--- src/rtl/wb_slave_mem.sv ---
// wb_slave_mem: Wishbone classic slave with a small word-addressed register memory,
// programmable wait states and byte lanes. Define WB_SLAVE_ERR_EN to answer misses with s_err_o.
`ifndef WB_AW
`define WB_AW 32
`endif
`ifndef WB_DW
`define WB_DW 32
`endif
`ifndef WB_SELW
`define WB_SELW 4
`endif

module wb_slave_mem #(
  parameter logic [`WB_AW-1:0] BASE_ADDR   = '0,
  parameter int                DEPTH       = 16,
  parameter int                WAIT_STATES = 0
) (
  input  logic                  clk_i,
  input  logic                  rst_ni,
  input  logic                  s_cyc_i,
  input  logic                  s_stb_i,
  input  logic                  s_we_i,
  input  logic [`WB_AW-1:0]     s_addr_i,
  input  logic [`WB_SELW-1:0]   s_sel_i,
  input  logic [`WB_DW-1:0]     s_data_i,
  output logic [`WB_DW-1:0]     s_data_o,
  output logic                  s_ack_o,
  output logic                  s_err_o
);
  localparam int AW   = `WB_AW;
  localparam int DW   = `WB_DW;
  localparam int SELW = `WB_SELW;
  localparam int IDXW = (DEPTH > 1) ? $clog2(DEPTH) : 1;

  // Handshake: a transfer is requested while s_cyc_i & s_stb_i is high at a rising edge;
  // it completes with exactly one cycle of s_ack_o (or s_err_o) and the master must drop
  // s_stb_i on the edge that samples it. Dropping the request during WAIT aborts it.
  typedef enum logic [1:0] {
    S_IDLE = 2'd0,
    S_WAIT = 2'd1,
`ifdef WB_SLAVE_ERR_EN
    S_ERR  = 2'd3,
`endif
    S_ACK  = 2'd2
  } state_e;

  state_e          state_q, state_d;
  state_e          done_state;
  logic [3:0]      cnt_q, cnt_d;
  logic            ack_q, ack_d;
  logic [DW-1:0]   data_q, data_d;
  logic [DW-1:0]   mem_q [DEPTH];
  logic [DW-1:0]   mem_d [DEPTH];

  logic            req;
  logic            hit;
  logic            commit;
  logic [AW-1:0]   offset;
  logic [IDXW-1:0] idx;

  assign req    = s_cyc_i & s_stb_i;
  assign offset = s_addr_i - BASE_ADDR;
  // Extra bit keeps the range check correct when DEPTH equals 2**AW.
  assign hit    = (s_addr_i >= BASE_ADDR) && ({1'b0, offset} < (AW+1)'(DEPTH));
  assign idx    = offset[IDXW-1:0];

`ifdef WB_SLAVE_ERR_EN
  assign done_state = hit ? S_ACK : S_ERR;
`else
  assign done_state = S_ACK;
`endif

  always_comb begin
    state_d = state_q;
    cnt_d   = cnt_q;
    commit  = 1'b0;
    case (state_q)
      S_IDLE: begin
        if (req) begin
          if (WAIT_STATES == 0) begin
            state_d = done_state;
            commit  = 1'b1;
          end else begin
            cnt_d   = 4'(WAIT_STATES - 1);
            state_d = S_WAIT;
          end
        end
      end
      S_WAIT: begin
        if (!req) begin
          state_d = S_IDLE;
          cnt_d   = '0;
        end else if (cnt_q == 4'd0) begin
          state_d = done_state;
          commit  = 1'b1;
        end else begin
          cnt_d = cnt_q - 4'd1;
        end
      end
      default: state_d = S_IDLE;
    endcase
  end

  // Commit uses the live bus inputs on the edge that enters ACK.
  always_comb begin
    mem_d  = mem_q;
    data_d = data_q;
    if (commit) begin
      if (s_we_i) begin
        if (hit) begin
          for (int k = 0; k < SELW; k++) begin
            if (s_sel_i[k]) mem_d[idx][8*k +: 8] = s_data_i[8*k +: 8];
          end
        end
      end else begin
`ifdef WB_SLAVE_ERR_EN
        if (hit) data_d = mem_q[idx];
`else
        data_d = hit ? mem_q[idx] : '0;
`endif
      end
    end
    ack_d = (state_d == S_ACK);
  end

  always_ff @(posedge clk_i) begin
    if (!rst_ni) begin
      state_q <= S_IDLE;
      cnt_q   <= '0;
      ack_q   <= 1'b0;
      data_q  <= '0;
      for (int i = 0; i < DEPTH; i++) mem_q[i] <= '0;
    end else begin
      state_q <= state_d;
      cnt_q   <= cnt_d;
      ack_q   <= ack_d;
      data_q  <= data_d;
      mem_q   <= mem_d;
    end
  end

`ifdef WB_SLAVE_ERR_EN
  logic err_q, err_d;
  assign err_d = (state_d == S_ERR);
  always_ff @(posedge clk_i) begin
    if (!rst_ni) err_q <= 1'b0;
    else         err_q <= err_d;
  end
  assign s_err_o = err_q;
`else
  assign s_err_o = 1'b0;
`endif

  assign s_ack_o  = ack_q;
  assign s_data_o = data_q;

endmodule
--- config.mk ---
export PLATFORM = asap7
export DESIGN_NAME = wb_slave_mem
export DESIGN_NICKNAME = d
export VERILOG_FILES = /design/src/rtl/wb_slave_mem.sv
export SDC_FILE = /design/constraint.sdc
export NUM_CORES = 1
export LEC_CHECK = 0
export BUFFER_PORTS_ARGS = -buffer_cell BUFx2_ASAP7_75t_R
export CORE_MARGIN = 1
export CORE_UTILIZATION = 43
export CORNER = BC
export DETAILED_ROUTE_END_ITERATION = 16
export PLACE_DENSITY = 0.62
export SKIP_LAST_GASP = 1
export SYNTH_ARGS = -nofsm -noshare
export SYNTH_HDL_FRONTEND = slang
export SYNTH_SLANG_ARGS = --single-unit
--- constraint.sdc ---
# times in ps, capacitances in fF
create_clock -name clk_i -period 800 [get_ports clk_i]
set_clock_uncertainty 20 [all_clocks]
set_input_delay 240 -clock clk_i [delete_from_list [all_inputs] [get_ports clk_i]]
set_output_delay 240 -clock clk_i [all_outputs]
set_load 10 [all_outputs]
==> results of run 1 <==
-- cell type report --
cell class                      instances  area [um^2]
Fill cell                            4767          519
Multi-Input combinational cell       2009          201
Sequential cell                       550          160
Inverter                              555         24.3
Clock buffer                           47         13.7
Timing Repair Buffer                  130         11.7
Tap cell                              283         8.25
Clock inverter                          8        0.977
Tie cell                                1       0.0437
-- state kept, by name, summed over array words and instances (netlist names) --
register and cells:
cnt_q 4, s_data_o 32, state_q 2, mem_q 512
-- worst min-delay path, cell delays in order, from the launching register on --
cell	delay, ps
DFFHQNx1	36
INVx1	7
AO32x1	16
-- power by group through the flow --
stage	clock [mW]	sequential, mW	combinational (mW)
floorplan	0	1.07	0.135
global placement	0	1.07	0.170
detailed placement	0	1.07	0.170
CTS	0.899	1.04	0.170
global route	0.925	1.03	0.182
finish	0.898	1.03	0.178
-- metal layers --
layer / track usage, % / routed length (um) / up-vias
M7: 0 / 0 / -
M6: 0 / 0 / 0
M5: 1.82 / 280 / 0
M4: 1.52 / 985 / 148
M3: 22.9 / 5200 / 1971
M2: 30.2 / 4480 / 17400
M1: - / - / 11600
-- stage by stage --
| step | setup WS, ps | total power [mW] |
|---|---|---|
| 5_1_grt | 264 | 2.14 |
| 3_5_place_dp | 239 | 1.24 |
| 3_3_place_gp | 240 | 1.24 |
| 2_1_floorplan | 355 | 1.21 |
| 4_1_cts | 321 | 2.10 |
| 6_report | 250 | 2.11 |
-- final timing paths --
check                                  from                   endpoint  slack [ps]  cells past startpoint
setup reg to reg      cnt_q[0]$_SDFFE_PN0P_     mem_q[90]$_SDFFE_PN0P_         361                      6
hold / removal    s_data_o[26]$_SDFFE_PN0P_  s_data_o[26]$_SDFFE_PN0P_          26                      2
setup / recovery                    s_stb_i     mem_q[90]$_SDFFE_PN0P_         250                      7
hold reg to reg   s_data_o[26]$_SDFFE_PN0P_  s_data_o[26]$_SDFFE_PN0P_          26                      2
-- logic make-up (layout without fill, tap and decap cells) --
group / Yosys count / in the layout
flops: 550 / 550
buf+inv: 855 / 740
compound gates: 1251 / 1251
simple gates: 758 / 758
other cells: 1 / 1
-- synthesized netlist by cell type, drive strengths merged --
cell type,count,area share (%)
AND3,204,4.4
OA21,4,0.10
AO32,32,0.91
OA211,641,18
AND2,178,3.8
OR3,60,1.4
INV,555,5.9
OA31,1,0.053
AND5,1,0.029
OR5,1,0.029
AOI21,1,0.029
NAND2,281,6.2
OAI21,1,0.029
NOR2,6,0.13
BUF,300,5.6
TIELO,1,0.011
NOR3,1,0.039
DFFHQN,550,39
AND4,7,0.18
OA33,64,2.3
OR2,5,0.11
AOI211,1,0.043
AO21,506,11
OR4,14,0.35
==> summary.txt, run 1 <==
Critical path
  – Crit path buffers/inverters: 2
  – Top delay family on crit path: simple AND/OR/NAND/NOR gates
  – Crit-path slowest cell: NAND2x1
  – CP Launch Type: input pin
  – CP max FO: around 110
  – Required time at the worst-slack endpoint: around 850 ps
  – Worst Path Arrival: approximately 600 ps
  – CP cell instances: BUFx2, AND3x1, OA21x2, AND4x2, BUFx6f, NAND2x1, AO21x1
  – Critical path class: in2reg
  – Largest stage delay on the critical path: 90 ps
  – Worst setup EP type: flop

Final layout
  – Synth-to-Final Area Change: 2.85%
  – Utilization after layout: between 40% and 50%
  – Commonest non-fill, non-tap cell in the layout: OA211x2
  – Most frequent cells in the layout: OA211x2 (641), INVx1 (554), DFFHQNx1 (550)
  – Post-route cell area: 420 um^2
  – ANT cells: 0
  – Cell Count, Final, Fillers Out: about 3.6k
  – Ratio of cells with drive above 1 in the final layout: approximately 34%
  – Fin nets: ~3.4k

Yosys
  – Syn_nets: around 3.5k
  – Simple-gate area share of the yosys netlist: between 10% and 20%
  – Complex-gate fraction of the synthesized area: between 30% and 40%
  – Mapped Avg Cell Area: ~0.12 um^2
  – Post-synthesis adder-cell area fraction: 0%
  – Main combinational cell family by area after synthesis: compound AO/OA/AOI/OAI gates
  – Part of the Yosys area used for sequential elements: between 30% and 40%
  – Ys Warns: 1
  – Distinct cell type count after synthesis: 31
  – Gate Count Post-Synth: around 3.4k
  – Post-synthesis xor/xnor area fraction: 0%
  – Yosys reg bits: 550
  – Mapped Area: 409 um^2

Detailed routing
  – Final wirelength: 10900 um
  – Post-DRT Antenna Nets: 0
  – DR iter-0 viols: around 980
  – DR vias: roughly 31k
  – Drt drc: 0
  – Average vias per placed instance: 8.68
  – Wire per inst: 3.06 um
  – First-pass detailed-route iteration total: 5

Timing
  – Pin slew with the least headroom to its limit: around 360 ps
  – Fin. max-slew vios: 64
  – Hold WS: about 26 ps
  – Setup TNS: 0 ps
  – Highest Clock Rate: approximately 1800 MHz
  – RSZ-0062 raised after global routing: false
  – Final min period: ~550 ps
  – Relative slew margins: -11.6%
  – Final worst-path cycle share: 68.8%
  – Finish-stage setup viols: 0
  – Fin. Hold Viols: 0

Floorplan
  – Row cnt: around 110
  – Die area: around 0.0011 mm^2
  – Initial Util: approximately 44%
  – CORE AREA: approximately 940 um^2
  – Top-Level Pins: between 100 and 150
  – Die H: between 30 and 40 um
  – Chip width: ~33 um

Status
  – Failing checks: max-slew violations
  – Status: finished, violations left

Power
  – Pwr/cell area: 5020 mW/mm^2
  – Net load switching power: 0.504 mW
  – Sequential power share: roughly 50%
  – Clock network fraction of design power: between 40% and 50%
  – Max VDD drop: roughly 2.4 mV
  – Comb pwr share: under 10%
  – P_int: between 1.5 and 2 mW
  – Switching Fraction: 23.9%
  – Pleak: ~300 nW

Clocking
  – CTS buffer count: 30
  – CTS clock-pin slew for the worst setup and hold paths: between 15 and 20 ps
  – H-tree levels: 1
  – Clock Tree Buf Depth: 3
  – CTS tree: built
  – Root buf cell: BUFx8
  – Hold buffers post-CTS: 0
  – Clk sinks: 550
  – CTS resizes: 0
  – Post-CTS setup buffer count: 0
  – Worst-Skew Late Latency: around 80 ps

Placement
  – DP Area: between 400 and 500 um^2
  – Dpl hpwl: approximately 6700 um
  – GPL Wtd Cong: 0.570
  – IO buf count: around 110
  – Placed Cells incl. Taps: 3525

Job
  – MaxCap Viol Count: 0

Global route
  – First-pass GRT wire length: roughly 16000 um
  – Total global routing overflow: 0
  – Global Route Usage Sum: between 10% and 20%
  – Largest net degree at the start of global routing: between 300 and 400
  – Vias in the first global route: ~26k

Min path
  – Min-delay worst type: reg2reg
(Power assumes the default switching activity.)
==> run 2: changes to the inputs <==
==> constraint.sdc (replaced) <==
# times in ps, capacitances in fF
create_clock -name clk_i -period 574 [get_ports clk_i]
set_clock_uncertainty 20 [all_clocks]
set_input_delay 172.2 -clock clk_i [delete_from_list [all_inputs] [get_ports clk_i]]
set_output_delay 172.2 -clock clk_i [all_outputs]
set_load 10 [all_outputs]
==> summary.txt, run 2 (synthesis gave the netlist of run 1 again) <==
Final layout
  – Synth-to-Final Area Change: 2.93% (about the same)
  – Fin nets: 3379 (+0.87%)
  – Most frequent cells in the layout: OA211x2 (641), INVx1 (554), DFFHQNx1 (550)
  – Largest Register: mem_q
  – Max FFs per register: 512 (unchanged)
  – Cell Count, Final, Fillers Out: 3610 (+0.75%)
  – Post-route cell area: 421 um^2 (about the same)
  – Utilization after layout: 44.8% (about the same)
  – Commonest non-fill, non-tap cell in the layout: OA211x2
  – Final-layout fill cell count: 4809 (+0.88%)
  – Ratio of cells with drive above 1 in the final layout: 34.9% (+0.53 points)
  – ANT cells: 0 (unchanged)
  – Multi-input gate area in the final layout: 201 um^2 (unchanged)
  – Seq. cell area: 160 um^2 (unchanged)

Clocking
  – Post-CTS setup buffer count: 0 (unchanged)
  – Worst-Skew Late Latency: 80 ps (about the same)
  – CTS tree: built
  – Clk sinks: 550 (unchanged)
  – H-tree levels: 1 (unchanged)
  – Clock Tree Buf Depth: 3 (unchanged)
  – Root buf cell: BUFx8
  – CTS resizes: 0 (unchanged)
  – CTS buffer count: 29 (-3.3%)
  – Hold buffers post-CTS: 0 (unchanged)
  – CTS clock-pin slew for the worst setup and hold paths: 15 ps (about the same)

Critical path
  – CP cell instances: BUFx2, INVx2, BUFx6f, OA211x2, OA33x2, AND2x2, AO32x1
  – Crit-path slowest cell: INVx2
  – Worst setup EP type: flop
  – Worst Path Arrival: 458 ps (-139 ps)
  – CP Launch Type: input pin
  – Required time at the worst-slack endpoint: 624 ps (-222 ps)
  – Largest stage delay on the critical path: 64 ps (-26 ps)
  – Critical path class: in2reg
  – CP max FO: 47 (-58%)

Placement
  – Placed Cells incl. Taps: 3557 (+0.91%)
  – IO buf count: 105 (unchanged)
  – GPL Wtd Cong: 0.589 (+3.3%)
  – DP Area: 408 um^2 (+0.76%)
  – Dpl hpwl: 7110 um (+6.5%)
  – DP Worst Slack: 112 ps (-127 ps)

Global route
  – First-pass GRT wire length: 16200 um (+2.7%)
  – Vias in the first global route: 26.2k (+1.5%)
  – Global Route Usage Sum: 11.9% (+0.32 points)
  – Total global routing overflow: 0 (unchanged)
  – Largest net degree at the start of global routing: 155 (-51%)

Detailed routing
  – First-pass detailed-route iteration total: 5 (unchanged)
  – DR vias: 31.1k (+0.026%)
  – DR iter-0 viols: 1193 (+22%)
  – Wire per inst: 3.10 um (+1.6%)
  – Average vias per placed instance: 8.61 (-0.72%)
  – Final wirelength: 11200 um (+2.4%)
  – Drt drc: 0 (unchanged)
  – Post-DRT Antenna Nets: 0 (unchanged)

Timing
  – Setup TNS: 0 ps (unchanged)
  – RSZ-0062 raised after global routing: false
  – Pin slew with the least headroom to its limit: 235 ps (-122 ps)
  – Highest Clock Rate: about 2500 MHz
  – Hold WS: 25.9 ps (-0.507 ps)
  – Fin worst setup slack: 167 ps (-82.8 ps)
  – Fin. max-slew vios: 0 (-100%)
  – Final min period: 407 ps
  – Final worst-path cycle share: between 70 and 80%
  – Fin. Hold Viols: 0 (unchanged)
  – Finish-stage setup viols: 0 (unchanged)
  – Relative slew margins: 26.6% (+38 points)

Power
  – Comb pwr share: 8.4% (about the same)
  – Pwr/cell area: 6690 mW/mm^2 (+33%)
  – Pleak: 301 nW (+0.22%)
  – Switching Fraction: 24.1% (+0.21 points)
  – Net load switching power: 0.679 mW (+35%)
  – Max VDD drop: 2.82 mV (+16%)
  – Clock network fraction of design power: 40.4% (-2.2 points)
  – PnR Total Power: 2.82 mW (+34%)
  – Sequential power share: 51.2% (+2.2 points)
  – P_int: 2.14 mW (+33%)

Floorplan
  – Die area: 0.00108 mm^2 (unchanged)
  – Chip width: 32.8 um (unchanged)
  – CORE AREA: 939 um^2 (unchanged)
  – Row cnt: 113 (unchanged)
  – Top-Level Pins: 107 (unchanged)
  – Initial Util: 43.5% (unchanged)
  – Die H: 32.8 um (unchanged)

Min path
  – Min-delay worst type: reg2reg

Status
  – Status: complete, no violations

Job
  – MaxCap Viol Count: 0 (unchanged)
-- run 2: cell count changes in the layout (fill, tap and decap cells not counted), sizes merged --
cell / before / now
BUF: 177 / 206
CKINVDC: 1 / 0
INV: 562 / 561
-- run 2: final cells by class --
class	count	share of cell area [%]
clock buffers	46	2.90
clock inverters	6	0.128
inverters	555	5.77
multi-input cells	2009	47.8
flip-flops and latches	550	38.1
well taps	283	1.96
tie cells	1	0.0104
repair buffers	160	3.33
-- run 2: power groups by stage --
stage | logic (mW) | clock network, mW | registers (mW)
6_report | 0.237 | 1.14 | 1.44
5_1_grt | 0.245 | 1.18 | 1.44
4_1_cts | 0.234 | 1.14 | 1.44
3_5_place_dp | 0.233 | 0 | 1.49
3_3_place_gp | 0.234 | 0 | 1.49
2_1_floorplan | 0.189 | 0 | 1.49
-- run 2: worst max-delay path, delay by kind of cell --
kind | cells | cell delay, ps
AOI/OAI and AO/OA | 3 | 95
and+or+nand+nor | 1 | 17
buffers and inverters | 3 | 129
-- run 2: per-layer routing --
| metal | global-route usage, % | vias to the layer above | wire length, um |
|---|---|---|---|
| M7 | 0 | - | 0 |
| M6 | 0 | 0 | 0 |
| M5 | 1.71 | 0 | 268 |
| M4 | 2.18 | 179 | 1140 |
| M3 | 24.0 | 2084 | 5420 |
| M2 | 30.1 | 17200 | 4380 |
| M1 | - | 11700 | - |
-- run 2: worst paths after layout --
| path | startpoint | end | slack, ps | cells after the start |
|---|---|---|---|---|
| hold reg to reg | s_data_o[8]$_SDFFE_PN0P_ | s_data_o[8]$_SDFFE_PN0P_ | 26 | 2 |
| hold / removal | s_data_o[8]$_SDFFE_PN0P_ | s_data_o[8]$_SDFFE_PN0P_ | 26 | 2 |
| setup reg to reg | cnt_q[0]$_SDFFE_PN0P_ | mem_q[143]$_SDFFE_PN0P_ | 236 | 6 |
| setup / recovery | s_addr_i[1] | s_data_o[17]$_SDFFE_PN0P_ | 167 | 7 |
==> run 3: changes to the inputs <==
--- a/config.mk
+++ b/config.mk
@@ -5,12 +5,13 @@
 export SDC_FILE = /design/constraint.sdc
 export NUM_CORES = 1
 export LEC_CHECK = 0
+export ABC_AREA = 1
 export BUFFER_PORTS_ARGS = -buffer_cell BUFx2_ASAP7_75t_R
 export CORE_MARGIN = 1
 export CORE_UTILIZATION = 43
 export CORNER = BC
 export DETAILED_ROUTE_END_ITERATION = 16
-export PLACE_DENSITY = 0.62
+export PLACE_DENSITY = 0.64
 export SKIP_LAST_GASP = 1
 export SYNTH_ARGS = -nofsm -noshare
 export SYNTH_HDL_FRONTEND = slang
==> constraint.sdc (replaced) <==
# times in ps, capacitances in fF
create_clock -name clk_i -period 340 [get_ports clk_i]
set_clock_uncertainty 20 [all_clocks]
set_input_delay 102 -clock clk_i [delete_from_list [all_inputs] [get_ports clk_i]]
set_output_delay 102 -clock clk_i [all_outputs]
set_load 10 [all_outputs]
==> summary.txt, run 3 <==
Global route
  – Global Route Usage Sum: 11.2% (-0.72 points)
  – First-pass GRT wire length: 17600 um (+8.5%)
  – Largest net degree at the start of global routing: 47 (-70%)
  – Total global routing overflow: 0 (unchanged)
  – Vias in the first global route: 28.5k (+9.0%)

Timing
  – Fin. Hold Viols: 0 (unchanged)
  – Relative slew margins: 64.1% (+38 points)
  – Setup TNS: 0 ps (unchanged)
  – Highest Clock Rate: 3410 MHz
  – Fin. max-slew vios: 0 (unchanged)
  – Final min period: 294 ps
  – RSZ-0062 raised after global routing: false
  – Finish-stage setup viols: 0 (unchanged)
  – Pin slew with the least headroom to its limit: 115 ps (-120 ps)
  – Final worst-path cycle share: a little under nine tenths

Power
  – PnR Total Power: 4.77 mW (+69%)
  – Pleak: 343 nW (+14%)
  – Pwr/cell area: 9310 mW/mm^2 (+39%)
  – Max VDD drop: 6.10 mV (+120%)

Final layout
  – Commonest non-fill, non-tap cell in the layout: AOI21x1
  – Max FFs per register: 512 (unchanged)
  – Most frequent cells in the layout: AOI21x1 (666), INVx1 (601), DFFHQNx1 (550)
  – ANT cells: 0 (unchanged)
  – Ratio of cells with drive above 1 in the final layout: 13.2% (-22 points)
  – Largest Register: mem_q
  – Synth-to-Final Area Change: 5.86%
  – Fin nets: 3800 (+12%)
  – Cell Count, Final, Fillers Out: 4057 (+12%)

Clocking
  – CTS clock-pin slew for the worst setup and hold paths: 17 ps (+2 ps)
  – CTS resizes: 0 (unchanged)
  – Clk sinks: 550 (unchanged)
  – Post-CTS setup buffer count: 0 (unchanged)
  – Clock Tree Buf Depth: 3 (unchanged)
  – Worst-Skew Late Latency: 83 ps (+3 ps)
  – CTS tree: built
  – CTS buffer count: 30 (+3.4%)
  – Hold buffers post-CTS: 0 (unchanged)
  – Root buf cell: BUFx8
  – H-tree levels: 1 (unchanged)

Min path
  – Hold path depth: 3 (+1)
  – Hold endpoint: mem_q[156]$_SDFFE_PN0P_
  – Min-delay worst type: in2reg
  – Hold Crit Start: s_data_i[28]

Placement
  – IO buf count: 105 (unchanged)
  – Dpl hpwl: 8030 um (+13%)
  – GPL Wtd Cong: 0.576 (-2.2%)
  – Placed Cells incl. Taps: 4003 (+13%)

Status
  – Status: complete, no violations

Job
  – MaxCap Viol Count: 0 (unchanged)

Critical path
  – RR Endpoint: mem_q[27]$_SDFFE_PN0P_
  – Worst setup EP type: primary output
  – Critical path class: reg2out
  – R2R depth: 8 (+2)
  – Worst reg-to-reg setup slack: 65 ps (-171 ps)
  – CP Launch Type: flop
  – CP max FO: 3 (-94%)
  – Required time at the worst-slack endpoint: 218 ps (-406 ps)
  – RR Startpoint: cnt_q[0]$_SDFFE_PN0P_
  – Worst Path Arrival: 172 ps (-286 ps)

Yosys
  – Distinct cell type count after synthesis: 29 (-6.5%)
  – Syn_nets: 3764 (+7.9%)
  – Ys Warns: 1 (unchanged)
  – Ranking of synthesized cells by area: DFFHQNx1 (33%), AOI21x1 (16%), NAND3x1 (13%)
  – Top FF cell, synth: DFFHQNx1
  – Part of the Yosys area used for sequential elements: 33.1% (-6.1 points)
  – Most common cell in the synthesized netlist: AOI21x1
  – Area share of the leading cell type in the synthesized netlist: 33.1% (-6.1 points)
  – Yosys reg bits: 550 (unchanged)
  – Mapped Area: 484 um^2 (+18%)
  – Gate Count Post-Synth: 3691 (+8.1%)
  – Mapped Avg Cell Area: 0.131 um^2 (+9.6%)
  – Synth top cells by count: AOI21x1 (666), INVx1 (602), DFFHQNx1 (550)
  – Async S/R FF share, synth: 0% (unchanged)
  – Post-synth top area cell: DFFHQNx1

Floorplan
  – Chip width: 35.6 um (+8.3%)
  – Row cnt: 123 (+8.8%)
  – Die H: 35.6 um (+8.3%)
  – Initial Util: 43.6% (about the same)
  – Die area: 0.00126 mm^2 (+17%)
  – Top-Level Pins: 107 (unchanged)
  – CORE AREA: 0.00111 mm^2 (+18%)

Detailed routing
  – DR vias: 33.3k (+7.0%)
  – Average vias per placed instance: 8.20 (-4.8%)
  – DR iter-0 viols: 498 (-58%)
  – Post-DRT Antenna Nets: 0 (unchanged)
  – Wire per inst: 2.96 um (-4.7%)
  – Drt drc: 0 (unchanged)
  – First-pass detailed-route iteration total: 4 (-1)
  – Final wirelength: 12000 um (+7.1%)
run 3: cell count changes after synthesis, moves of 256 or more:
cell     before  now
AOI22x1       0  256
OAI21x1       1  394
AO21x1      506    2
OA211x2     641    3
NAND3x1       0  387
AOI21x1       1  666
run 3: metal layers:
metal / vias to the layer above / routed length [um] / global-route usage, %
M1: 12400 / - / -
M2: 19000 / 4660 / 27.6
M3: 1776 / 5810 / 22.5
M4: 154 / 1270 / 2.60
M5: 0 / 260 / 1.75
M6: 0 / 0 / 0
M7: - / 0 / 0
run 3: kinds of logic after synthesis:
family | after synthesis | share of synthesized area (%)
AO/OA/AOI/OAI | 1323 | 33.4
buffers and inverters | 979 | 12.2
flip-flops | 550 | 33.1
other | 1 | 0.00903
AND/OR/NAND/NOR | 838 | 21.3
run 3: worst max path at each step:
| stage | startpoint | to | cells after the start |
|---|---|---|---|
| after global routing | state_q[1]$_SDFF_PN0_ | s_ack_o | 2 |
| after detailed placement | s_addr_i[11] | mem_q[27]$_SDFFE_PN0P_ | 12 |
| after floorplan | s_addr_i[0] | s_data_o[16]$_SDFFE_PN0P_ | 10 |
| after CTS | state_q[1]$_SDFF_PN0_ | s_ack_o | 2 |
| after global placement | s_addr_i[26] | mem_q[237]$_SDFFE_PN0P_ | 11 |
| final | state_q[1]$_SDFF_PN0_ | s_ack_o | 2 |
run 3: where the power goes:
part / switching, mW / internal, mW
sequential: 0.000163 / 2.43
clock: 0.919 / 1.00
combinational: 0.334 / 0.0840
total: 1.25 / 3.52
run 3: area by class of cell:
| cell class | count | area [um^2] |
|---|---|---|
| sequential | 550 | 160 |
| fill | 5443 | 599 |
| inverter | 603 | 26.5 |
| timing repair buffer | 380 | 38.7 |
| clock inverter | 7 | 0.583 |
| tie | 1 | 0.0437 |
| tap | 308 | 8.98 |
| multi-input combinational | 2161 | 265 |
| clock buffer | 47 | 12.1 |
run 3: stage by stage:
stage	utilization, %	area [um^2]	worst slack [ps]	hold slack, ps
after floorplan	-	484	34.2	23.7
after global placement	45.0	500	3.63	24.4
after detailed placement	45.0	500	3.06	24.8
after CTS	46.1	513	39.6	7.40
after global routing	46.1	513	38.5	9.24
final	46.1	513	46.4	13.5
run 3: critical path, stage by stage (launching register included):
cell and delay (ps):
DFFHQNx1 43, INVx1 15, BUFx2 29
